`src/rtl/pc_sequencer.sv`:
```
// pc_sequencer: owns the fetch PC and arbitrates next-fetch redirects.
// Optional branch delay slot: define DELAY_SLOT_EN.
module pc_sequencer #(
  parameter logic [31:0] RESET_PC   = 32'h0040_0000,
  parameter logic [31:0] EXC_VECTOR = 32'h0040_0004
) (
  input  logic        clk,
  input  logic        rst_n,
  input  logic        stall,
  input  logic        exc_req,
  input  logic        eret_req,
  input  logic [31:0] epc,
  input  logic        jr_req,
  input  logic [31:0] jr_addr,
  input  logic        j_req,
  input  logic [25:0] j_index,
  input  logic        br_req,
  input  logic [15:0] br_offset,
  output logic [31:0] pc,
  output logic [31:0] pc_plus4,
  output logic        fetch_valid,
  output logic        redirect,
  output logic [2:0]  redirect_src
);

  localparam logic [2:0] SRC_SEQ  = 3'd0;
  localparam logic [2:0] SRC_EXC  = 3'd1;
  localparam logic [2:0] SRC_ERET = 3'd2;
  localparam logic [2:0] SRC_JR   = 3'd3;
  localparam logic [2:0] SRC_J    = 3'd4;
  localparam logic [2:0] SRC_BR   = 3'd5;

`ifdef DELAY_SLOT_EN
  typedef enum logic [1:0] {BOOT, RUN, HOLD, SLOT} state_e;
`else
  typedef enum logic [1:0] {BOOT, RUN, HOLD} state_e;
`endif

  state_e      state_q;
  logic [31:0] pc_q;
  logic [31:0] pend_tgt_q;
  logic [2:0]  pend_src_q;
  logic        redir_q;
  logic [2:0]  src_q;

  logic [31:0] j_tgt;
  logic [31:0] br_tgt;
  logic [31:0] req_tgt;
  logic [2:0]  req_src;
  logic [31:0] win_tgt;
  logic [2:0]  win_src;

  assign pc_plus4     = pc_q + 32'd4;
  assign j_tgt        = {pc_plus4[31:28], j_index, 2'b00};
  assign br_tgt       = pc_plus4 + {{14{br_offset[15]}}, br_offset, 2'b00};
  assign pc           = pc_q;
  assign redirect     = redir_q;
  assign redirect_src = src_q;
  assign fetch_valid  = (state_q != BOOT) && !stall;

  // Highest-priority non-exception request of this cycle
  always_comb begin
    req_src = SRC_SEQ;
    req_tgt = pc_plus4;
    if (eret_req) begin
      req_src = SRC_ERET;
      req_tgt = epc;
    end else if (jr_req) begin
      req_src = SRC_JR;
      req_tgt = jr_addr;
    end else if (j_req) begin
      req_src = SRC_J;
      req_tgt = j_tgt;
    end else if (br_req) begin
      req_src = SRC_BR;
      req_tgt = br_tgt;
    end
  end

  // Pending vs current request; pending keeps ties since it came first
  always_comb begin
    win_src = req_src;
    win_tgt = req_tgt;
    if (pend_src_q != SRC_SEQ &&
        (req_src == SRC_SEQ || pend_src_q <= req_src)) begin
      win_src = pend_src_q;
      win_tgt = pend_tgt_q;
    end
  end

  // PC, pending redirect and registered redirect status
  always_ff @(posedge clk or negedge rst_n) begin
    if (!rst_n) begin
      state_q    <= BOOT;
      pc_q       <= RESET_PC;
      pend_tgt_q <= '0;
      pend_src_q <= SRC_SEQ;
      redir_q    <= 1'b0;
      src_q      <= SRC_SEQ;
    end else if (state_q == BOOT) begin
      state_q <= RUN;
    end else if (exc_req) begin
      state_q    <= RUN;
      pc_q       <= EXC_VECTOR;
      redir_q    <= 1'b1;
      src_q      <= SRC_EXC;
      pend_tgt_q <= '0;
      pend_src_q <= SRC_SEQ;
`ifdef DELAY_SLOT_EN
    end else if (state_q == SLOT) begin
      if (stall) begin
        if (eret_req) begin
          pend_tgt_q <= epc;
          pend_src_q <= SRC_ERET;
        end
      end else begin
        state_q    <= RUN;
        pc_q       <= eret_req ? epc : pend_tgt_q;
        redir_q    <= 1'b1;
        src_q      <= eret_req ? SRC_ERET : pend_src_q;
        pend_tgt_q <= '0;
        pend_src_q <= SRC_SEQ;
      end
`endif
    end else if (stall) begin
      state_q    <= HOLD;
      pend_tgt_q <= win_tgt;
      pend_src_q <= win_src;
    end else begin
`ifdef DELAY_SLOT_EN
      if (win_src >= SRC_JR) begin
        state_q    <= SLOT;
        pc_q       <= pc_plus4;
        redir_q    <= 1'b0;
        src_q      <= SRC_SEQ;
        pend_tgt_q <= win_tgt;
        pend_src_q <= win_src;
      end else begin
        state_q    <= RUN;
        pc_q       <= win_tgt;
        redir_q    <= (win_src != SRC_SEQ);
        src_q      <= win_src;
        pend_tgt_q <= '0;
        pend_src_q <= SRC_SEQ;
      end
`else
      state_q    <= RUN;
      pc_q       <= win_tgt;
      redir_q    <= (win_src != SRC_SEQ);
      src_q      <= win_src;
      pend_tgt_q <= '0;
      pend_src_q <= SRC_SEQ;
`endif
    end
  end

endmodule

```
`config.mk`:
```
export PLATFORM = ihp-sg13g2
export DESIGN_NAME = pc_sequencer
export DESIGN_NICKNAME = d
export VERILOG_FILES = /design/src/rtl/pc_sequencer.sv
export SDC_FILE = /design/constraint.sdc
export NUM_CORES = 1
export LEC_CHECK = 0
export BUFFER_PORTS_ARGS = -buffer_cell sg13g2_buf_4
export CORE_ASPECT_RATIO = 1.4
export CORE_MARGIN = 20
export CORE_UTILIZATION = 44
export DETAILED_ROUTE_END_ITERATION = 7
export MAX_ROUTING_LAYER = Metal4
export PLACE_DENSITY_LB_ADDON = 0.2
export SETUP_SLACK_MARGIN = 0.1
export SYNTH_ARGS = -nofsm -noshare
export SYNTH_HDL_FRONTEND = slang
export SYNTH_SLANG_ARGS = --single-unit
export TNS_END_PERCENT = 5
```
`constraint.sdc`:
```
create_clock -name clk -period 2.5 [get_ports clk]
set_input_delay 0 -clock clk [delete_from_list [all_inputs] [get_ports clk]]
set_output_delay 0 -clock clk [all_outputs]
set_load 0.03 [all_outputs]
```
==> results of run 1 <==
[through the flow]
stage / total power (µW) / setup slack (ns) / setup TNS, ns / cell area (µm²)
2_1_floorplan: 2820 / 0.119 / 0 / 14100
3_3_place_gp: 3450 / -0.0816 / -0.188 / 17200
3_5_place_dp: 3460 / -0.129 / -0.537 / 17200
4_1_cts: 4940 / 0.0360 / 0 / 18600
5_1_grt: 5170 / -0.200 / -3.98 / 18700
6_report: 4960 / -0.0250 / -0.0377 / 18700
[Yosys cell counts]
cell type and n:
mux2_1 27, dfrbpq_1 73, buf_1 86, nor2b_2 1, nand3_1 46, buf_8 9
nor3_1 28, nor2_2 1, nand4_1 24, buf_4 10, o21ai_1 143, xor2_1 16
a21o_1 22, nor3_2 8, buf_2 10, or4_1 7, or3_1 6, nor4_1 14
and4_1 6, a21oi_2 1, a22oi_1 41, and2_1 45, nor4_2 3, nand2_1 137
or2_1 10, and3_1 18, a21oi_1 70, nand3b_1 6, nor2b_1 6, nor2_1 88
inv_1 66, inv_2 1, xnor2_1 51, nand2_2 1, nand2b_1 39, a221oi_1 38
[cells by family after synthesis]
logic type,count (synthesis),synth area share (%)
compound gates,315,22.8
xor+xnor,67,6.88
buf+inv,182,10.2
flops,73,25.3
mux,27,3.47
simple gates,494,31.3
[timing repair]
action / 4_1_cts / 5_1_grt
hold buffers: 8 / 0
pin swaps: 16 / 36
setup buffers: 35 / 10
resized for setup: 16 / 19
endpoints found under the hold margin: 20 / 0
setup endpoints to repair: 32 / 45
[critical path, stage by stage, from the launching register on]
cell	delay [ns]
dfrbpq_2	0.20
and4_2	0.24
buf_8	0.10
nand4_1	0.16
buf_2	0.14
buf_1	0.07
buf_2	0.07
buf_1	0.07
mux2_1	0.13
a22oi_1	0.06
a221oi_1	0.15
o21ai_1	0.15
buf_2	0.12
buf_2	0.09
or4_1	0.18
a21oi_2	0.08
xnor2_1	0.11
a221oi_1	0.18
a21o_1	0.11
[final cells by class]
cell class	count	area (µm²)
multi-input combinational	903	9200
clock buffer	25	807
sequential	73	3590
clock inverter	7	38.1
timing repair buffer	431	4740
inverter	67	368
fill	1840	12700
[per-layer routing]
| layer | track usage, % | vias up |
|---|---|---|
| Metal5 | - | - |
| Metal4 | 0.790 | 0 |
| Metal3 | 18.7 | 549 |
| Metal2 | 31.5 | 4576 |
| Metal1 | - | 4771 |
[report_power, final]
part / switching, µW / total, µW / internal (µW)
Sequential: 91.9 / 1840 / 1750
Combinational: 972 / 1680 / 710
Clock: 433 / 1430 / 1000
[registers in the layout, summed over array words and instances (netlist names)]
signal	count
redirect	1
state_q	2
pc	32
redirect_src	3
pend_tgt_q	32
pend_src_q	3
[worst paths after layout]
kind | from | end | slack [ns] | cells after the start
setup / recovery | pc[3] | pc[20] | -0.02 | 18
hold / removal | epc[7] | pend_tgt_q[7] | 0.02 | 3
setup reg to reg | pc[3] | pc[20] | -0.02 | 18
hold reg to reg | pend_tgt_q[9] | pend_tgt_q[9] | 0.28 | 2
max in group asynchronous | rst_n | pend_src_q[2] | 1.44 | 5
min in group asynchronous | rst_n | pend_tgt_q[24] | 0.28 | 2
==> results.yml, run 1 <==
status:
  status: "complete, but fails checks"
  violations: "max-fanout violations, negative setup slack"
die:
  die_area_mm2: 0.0482
  die_w_um: 191
  ioPinCount: 183
  initial_core_util_pct: 44.9
  rows: 55
  num_tap_cells: 0
  core_mm2: 0.0314
  die_y_um: 252
worst_setup_path:
  cp_max_fo: 4
  worstSetupStartpointType: "flop"
  endpoint_kind: "flop"
  path_class: "reg2reg"
  required_ns: 2.68
  cp.arrival_ns: 2.71
final_layout:
  nets: 1607
  diodes: 0
  instances_no_fill: 1506
  drive_above_1_share_pct: 19.3
  layout_common_cells: "buf_1 (199), buf_4 (189), o21ai_1 (143)"
  area_growth_pct: 32.6
  layout_commonest_cell: "buf_1"
  final_core_util_pct: 59.6
clocking:
  cts_buffers: 17
  cts.sinks: 73
  htreeDepth: 4
  cts_tree: "done"
  worstSkewPairLatency_ns: 0.30
  cts_buffer_depth: 2
  path_clk_slew_ns: 0.03
  root_buffer: "buf_8"
drt:
  routed_wirelength_um: 45300
  topRoutingLayerUsed: "Metal4"
  vias: 9896
  dr.pass1.iters: 5
  drc: 0
  ant_nets: 0
  vias_per_cell: 6.57
  metal3_length_um: 19400
  wl_per_cell_um: 30.1
  wl_metal2_um: 21700
  drt_iter0_markers: 980
  wl_metal4_um: 4110
power:
  p_leak_uw: 0.899
  power.density_mw_per_mm2: 265
  max-vdd-ir-drop_mv: 6.97
flow_run:
  cap_violations: 0
timing:
  fin_crit_sh_pct: 101
  period_minus_slack_ns: 2.52
  timing.hold.ws_ns: 0.0187
  fin_ws_ns: -0.0250
  tightestPinTransition_ns: 0.586
  fanout_violations: 1
  maxSlewHeadroom_pct: 76.6
  slew_violations: 0
  max_freq_mhz: 396
  finalHoldViolCount: 0
  setup-violations-final: 3
  skew_ns: 0.00477
  rsz0062_at_grt: "yes"
synthesis:
  syn_area_per_cell_um2: 12.2
  syn_area_mm2: 0.0141
  synth.area.top_cells: "dfrbpq_1 (25%), o21ai_1 (9.2%), nand2_1 (7.0%), xnor2_1 (5.2%), nor2_1 (4.5%)"
  yosysTopAreaCell: "dfrbpq_1"
  ys_warn_count: 1
  ys_seq_area_share_pct: 25.3
  synth-seq-cells: 73
  synth_cell_types: 36
  yosysTopAreaCellShare_pct: 25.3
  netlist_instances: 1158
  synthesis.nets: 1272
placed_design:
  dp.final_hpwl_um: 36800
  place_congestion: 0.735
  dp.cells: 1421
  io_buffers: 182
grt:
  grt_max_degree: 17
  grt_pass1_wl_um: 67800
  grt_util_all_layers_pct: 17.1
  overflow: 0
  antenna_found_initial: 0
  grt_pass1_vias: 9517
worst_hold_path:
  holdCritPathClass: "in2reg"
Note: power is estimated with default switching activity, not from simulation.
==> run 2: changes to the inputs <==
Settings changed: ABC_AREA set to 1, CTS_CLUSTER_SIZE set to 4, SLEW_MARGIN set to 20.
==> run 2 against run 1 <==
Net effect:
- the run still ends with max-fanout violations, negative setup slack unresolved
- first-iteration DRC count decreased by 57%
- via count fell by 25%
- die area shrank 20%
- clock-buffer cell count unchanged
- critical path type unchanged
- critical path depth increased by 19
- sequential power decreased by 2%
==> results.yml, run 2 <==
status:
  status: "complete, but fails checks"
  violations: "max-fanout violations, negative setup slack"
drt:
  vias: 7459
  vias_per_cell: 5.47
  ant_nets: 0
  drc: 0
  wl_per_cell_um: 24.5
  dr.pass1.iters: 4
  drt_iter0_markers: 425
  routed_wirelength_um: 33400
grt:
  grt_max_degree: 17
  antenna_found_initial: 0
  grt_pass1_vias: 7251
  grt_pass1_wl_um: 49800
  overflow: 0
  grt_util_all_layers_pct: 16.0
power:
  p_leak_uw: 0.558
  max-vdd-ir-drop_mv: 15.1
  power.density_mw_per_mm2: 292
synthesis:
  netlist_instances: 900
  ys_warn_count: 1
  ys_seq_area_share_pct: 33.6
  synth_cell_types: 29
  synth-seq-cells: 73
  synthesis.nets: 1014
  yosysTopAreaCellShare_pct: 33.6
  syn_area_per_cell_um2: 11.8
  yosysTopAreaCell: "dfrbpq_1"
  yosysMostFrequentCell: "nand2_1"
  yosys_most_used_dff: "dfrbpq_1"
  syn_area_mm2: 0.0106
  synth.area.top_cells: "dfrbpq_1 (34%), o21ai_1 (10%), nand2_1 (9.5%), inv_1 (6.7%), nor2_1 (5.9%)"
  netlist_top_cells_count: "nand2_1 (139), inv_1 (132), o21ai_1 (118)"
timing:
  setup-violations-final: 40
  finalHoldViolCount: 0
  fin_crit_sh_pct: 134
  skew_ns: 0.00957
  fin_ws_ns: -0.841
  fanout_violations: 1
  timing.hold.ws_ns: 0.0348
  max_freq_mhz: 299
  period_minus_slack_ns: 3.34
  tightestPinTransition_ns: 0.544
  rsz0062_at_grt: "yes"
  maxSlewHeadroom_pct: 78.3
  slew_violations: 0
worst_setup_path:
  timing.critical_path.mode_cell: "buf_1"
  r2r_slack_ns: -0.84
  path_buf_inv: 17
  path_class: "reg2reg"
  cp_top_family: "simple AND/OR/NAND/NOR gates"
  required_ns: 2.67
  reg2reg_to: "pend_tgt_q[13]"
  crit_path_top_delay_cell: "dfrbpq_2"
  r2r_start: "pc[2]"
  worstSetupStartpointType: "flop"
  cp.arrival_ns: 3.51
  worst_path_largest_cell_delay_ns: 0.19
  endpoint_kind: "flop"
  rr_worst_depth: 37
  cp_max_fo: 7
placed_design:
  io_buffers: 182
  dp.final_hpwl_um: 26900
  place_congestion: 0.702
final_layout:
  final_core_util_pct: 69.7
  seqCellArea_mm2: 0.00358
  layout_commonest_cell: "buf_1"
  multi_input_area_mm2: 0.00607
  fillers: 1224
  diodes: 0
  nets: 1464
  area_growth_pct: 52.4
  layout_common_cells: "buf_1 (280), buf_4 (175), inv_1 (132)"
  drive_above_1_share_pct: 22.7
clocking:
  path_clk_slew_ns: 0.03
  cts.sinks: 73
  cts_tree: "done"
  htreeDepth: 4
  cts_buffers: 17
  cts_buffer_depth: 2
  worstSkewPairLatency_ns: 0.30
  root_buffer: "buf_8"
worst_hold_path:
  hp-start: "epc[3]"
  hold_end: "pend_tgt_q[3]"
  holdCritPathClass: "in2reg"
  hold_depth: 5
die:
  die_area_mm2: 0.0384
  ioPinCount: 183
  rows: 47
  initial_core_util_pct: 45.7
  die_w_um: 171
  die_y_um: 224
  core_mm2: 0.0233
  num_tap_cells: 0
flow_run:
  cap_violations: 0
[run 2: cell count changes after synthesis, sizes merged, moves of 18 or more]
cell,delta
a21o,-18
a21oi,-20
a221oi,-23
and2,-43
and3,-18
buf,-70
inv,+72
mux2,-27
nand2,+23
nand2b,-21
nand3,+18
nand4,-19
nor3,-31
o21ai,-25
[run 2: worst max path at each step]
stage	slack [ns]	to	cells after the start	from
2_1_floorplan	-0.92	pend_tgt_q[31]	39	pc[2]
3_3_place_gp	-0.67	pc[27]	38	pc[2]
3_5_place_dp	-0.80	pend_tgt_q[31]	38	pc[2]
4_1_cts	-0.72	pc[27]	36	pc[3]
5_1_grt	-1.13	pend_tgt_q[13]	37	pc[2]
6_report	-0.84	pend_tgt_q[13]	37	pc[2]
[run 2: layout make-up]
| type | count | area share, % |
|---|---|---|
| clock buffer | 25 | 4.98 |
| sequential | 73 | 22.1 |
| timing repair buffer | 476 | 30.5 |
| multi-input combinational | 643 | 37.4 |
| inverter | 139 | 4.82 |
| clock inverter | 7 | 0.235 |
[run 2: cell families after synthesis]
family / after synthesis / share of synthesized area [%]
AND/OR/NAND/NOR: 383 / 30.0
flip-flops: 73 / 33.6
buffers and inverters: 184 / 10.5
XOR/XNOR: 45 / 6.14
AO/OA/AOI/OAI: 215 / 19.7
[run 2: power breakdown]
group | switching (µW) | internal [µW]
Clock | 436 | 1000
Combinational | 833 | 666
Sequential | 63.7 | 1740
Total | 1330 | 3410
[run 2: what timing repair did]
action,4_1_cts,5_1_grt
hold endpoints to repair,13,0
pin swaps,19,28
setup buffers,43,12
gates cloned,0,0
hold buffers,3,0
resized for setup,21,39
endpoints found under the setup margin,45,50
[run 2: per-stage QoR]
| stage | cells | TNS [ns] | setup slack [ns] | cell area, µm² | power, µW |
|---|---|---|---|---|---|
| finish | 1363 | -19.94 | -0.841 | 16200 | 4740 |
| global route | 1363 | -32.96 | -1.13 | 16200 | 4950 |
| CTS | 1351 | -18.32 | -0.720 | 16000 | 4700 |
| detailed placement | 1273 | -16.85 | -0.805 | 14700 | 3200 |
| global placement | 1273 | -13.74 | -0.674 | 14700 | 3190 |
| floorplan | 900 | -16.63 | -0.918 | 10700 | 2540 |
[run 2: worst reg2reg max path, delay by kind of cell (launching register included)]
| family | cells | stage delay (ns) |
|---|---|---|
| xor gates and xnor gates | 1 | 0.13 |
| and+or+nand+nor | 14 | 1.20 |
| buffers and inverters | 17 | 1.18 |
| AOI/OAI and AO/OA | 5 | 0.53 |
| DFF | 1 | 0.19 |
[run 2: routing by layer]
metal   wire [µm]  GRT usage (%)  part of all wire [%]
Metal3      13800           17.3                    41
Metal5          0              -                     0
Metal2      17800           30.0                    53
Metal4       1700          0.391                   5.1
==> run 3: changes to the inputs <==
Settings changed: SETUP_SLACK_MARGIN 0.1 to not set.
==> run 3 against run 2 <==
Net effect:
- the run still ends with max-fanout violations, negative setup slack unresolved
- sequential cell count unchanged
- combinational power barely moved
- final cell count about the same
- largest cell class unchanged
==> results.yml, run 3 (synthesis gave the netlist of run 2 again) <==
worst_setup_path:
  rr_worst_depth: 37
  cp_top_family: "simple AND/OR/NAND/NOR gates"
  worst_path_largest_cell_delay_ns: 0.19
  worstSetupStartpointType: "flop"
  required_ns: 2.66
  cp.arrival_ns: 3.42
  path_buf_inv: 3
  path_class: "reg2reg"
  cp_max_fo: 7
  endpoint_kind: "flop"
  reg2reg_to: "pc[27]"
  crit_path_top_delay_cell: "dfrbpq_2"
  r2r_start: "pc[2]"
  timing.critical_path.mode_cell: "nand2_2"
  r2r_slack_ns: -0.76
power:
  power_frac_seq_pct: 38.0
  intPower_uw: 3410
  power.density_mw_per_mm2: 292
  comb_power_share_pct: 31.7
  max-vdd-ir-drop_mv: 12.6
  power_switching_uw: 1340
  pwr-share-clk_pct: 30.3
  p_leak_uw: 0.558
  sw_frac_of_total_pct: 28.2
drt:
  drc: 0
  ant_nets: 0
  routed_wirelength_um: 33400
  drt_iter0_markers: 402
  vias_per_cell: 5.44
  dr.pass1.iters: 5
  vias: 7426
  wl_per_cell_um: 24.5
timing:
  fin_ws_ns: -0.763
  tightestPinTransition_ns: 0.537
  slew_violations: 0
  skew_ns: 0.0128
  setup-violations-final: 40
  finalHoldViolCount: 0
  max_freq_mhz: 306
  fin_crit_sh_pct: 131
  timing.hold.ws_ns: 0.0347
  rsz0062_at_grt: "yes"
  setup_tns_ns: -19.96
  fanout_violations: 1
  period_minus_slack_ns: 3.26
  maxSlewHeadroom_pct: 78.6
grt:
  grt_pass1_wl_um: 49800
  antenna_found_initial: 0
  grt_max_degree: 17
  metal4_usage_pct: 0.391
  overflow: 0
  grt_pass1_vias: 7251
  grt_busiest_layer: "Metal2"
  use_metal3_pct: 17.3
  metal2_usage_pct: 30.0
  grt_util_all_layers_pct: 16.0
clocking:
  path_clk_slew_ns: 0.03
  cts_buffer_depth: 2
  htreeDepth: 4
  worstSkewPairLatency_ns: 0.30
  cts.sinks: 73
  cts_tree: "done"
  root_buffer: "buf_8"
  cts_buffers: 17
placed_design:
  dpl_cell_area_mm2: 0.0147
  dp.final_hpwl_um: 26900
  place_congestion: 0.702
  io_buffers: 182
  dp_slack_ns: -0.805
final_layout:
  drive_above_1_share_pct: 23.3
  final_core_util_pct: 69.8
  design_area_mm2: 0.0163
  nets: 1465
  diodes: 0
  layout_commonest_cell: "buf_1"
  area_growth_pct: 52.7
  layout_common_cells: "buf_1 (285), buf_4 (174), inv_1 (132)"
die:
  die_y_um: 224
  ioPinCount: 183
  die_w_um: 171
  rows: 47
  die_area_mm2: 0.0384
  initial_core_util_pct: 45.7
  num_tap_cells: 0
  core_mm2: 0.0233
status:
  status: "complete, but fails checks"
  violations: "max-fanout violations, negative setup slack"
worst_hold_path:
  hp-start: "epc[3]"
  hold_end: "pend_tgt_q[3]"
  hold_depth: 5
  holdCritPathClass: "in2reg"
flow_run:
  cap_violations: 0
## run 3: cell count changes in the layout (fill, tap and decap cells not counted)
cell and delta:
buf_1 +5, a21oi_1 +1, buf_2 -3, nor2b_2 +1, buf_4 -1, nor2_1 -4
nor2b_1 -1, nand2_1 -8, nor2_2 +4, nand2_2 +8, a21oi_2 -1
## run 3: what timing repair did
item,4_1_cts,5_1_grt
setup buffers,43,17
hold buffers,3,0
endpoints found under the setup margin,40,49
hold endpoints to repair,13,0
pin swaps,16,36
gates resized for setup,20,49
## run 3: cell type report
class                           count  area [µm²]
Multi-Input combinational cell    643        6110
Clock buffer                       25         807
Timing Repair Buffer              477        4940
Fill cell                        1211        7020
Clock inverter                      7        38.1
Inverter                          139         782
Sequential cell                    73        3580
## run 3: metal layers
layer	part of all wire [%]	vias to the layer above	routed length [µm]
Metal5	0	-	0
Metal4	5.1	0	1720
Metal3	41	234	13800
Metal2	53	3304	17900
Metal1	-	3888	-
## run 3: worst max-delay path by stage
stage	startpoint	end	slack, ns	cells after the start
2_1_floorplan	pc[2]	pend_tgt_q[31]	-0.92	39
3_3_place_gp	pc[2]	pc[27]	-0.67	38
5_1_grt	pc[2]	pend_tgt_q[28]	-1.09	37
3_5_place_dp	pc[2]	pend_tgt_q[31]	-0.80	38
4_1_cts	pc[3]	pc[27]	-0.72	36
6_report	pc[2]	pc[27]	-0.76	37
## run 3: stage by stage
stage | power [µW] | instances
finish | 4750 | 1364
global route | 4960 | 1364
CTS | 4700 | 1351
detailed placement | 3200 | 1273
global placement | 3190 | 1273
floorplan | 2540 | 900
## run 3: power by group through the flow
stage                     Sequential [µW]  Combinational [µW]  Clock, µW
after floorplan                      1870                 667          0
after global placement               1820                1370          0
after detailed placement             1820                1380          0
after CTS                            1810                1450       1450
after global routing                 1820                1640       1500
final                                1810                1510       1440
## run 3: worst register-to-register path, delay by kind of cell, from the launching register on
kind | cells | stage delay, ns
and+or+nand+nor | 25 | 1.72
AOI/OAI and AO/OA | 7 | 0.68
buffers and inverters | 3 | 0.28
xor gates and xnor gates | 2 | 0.25
DFF | 1 | 0.19
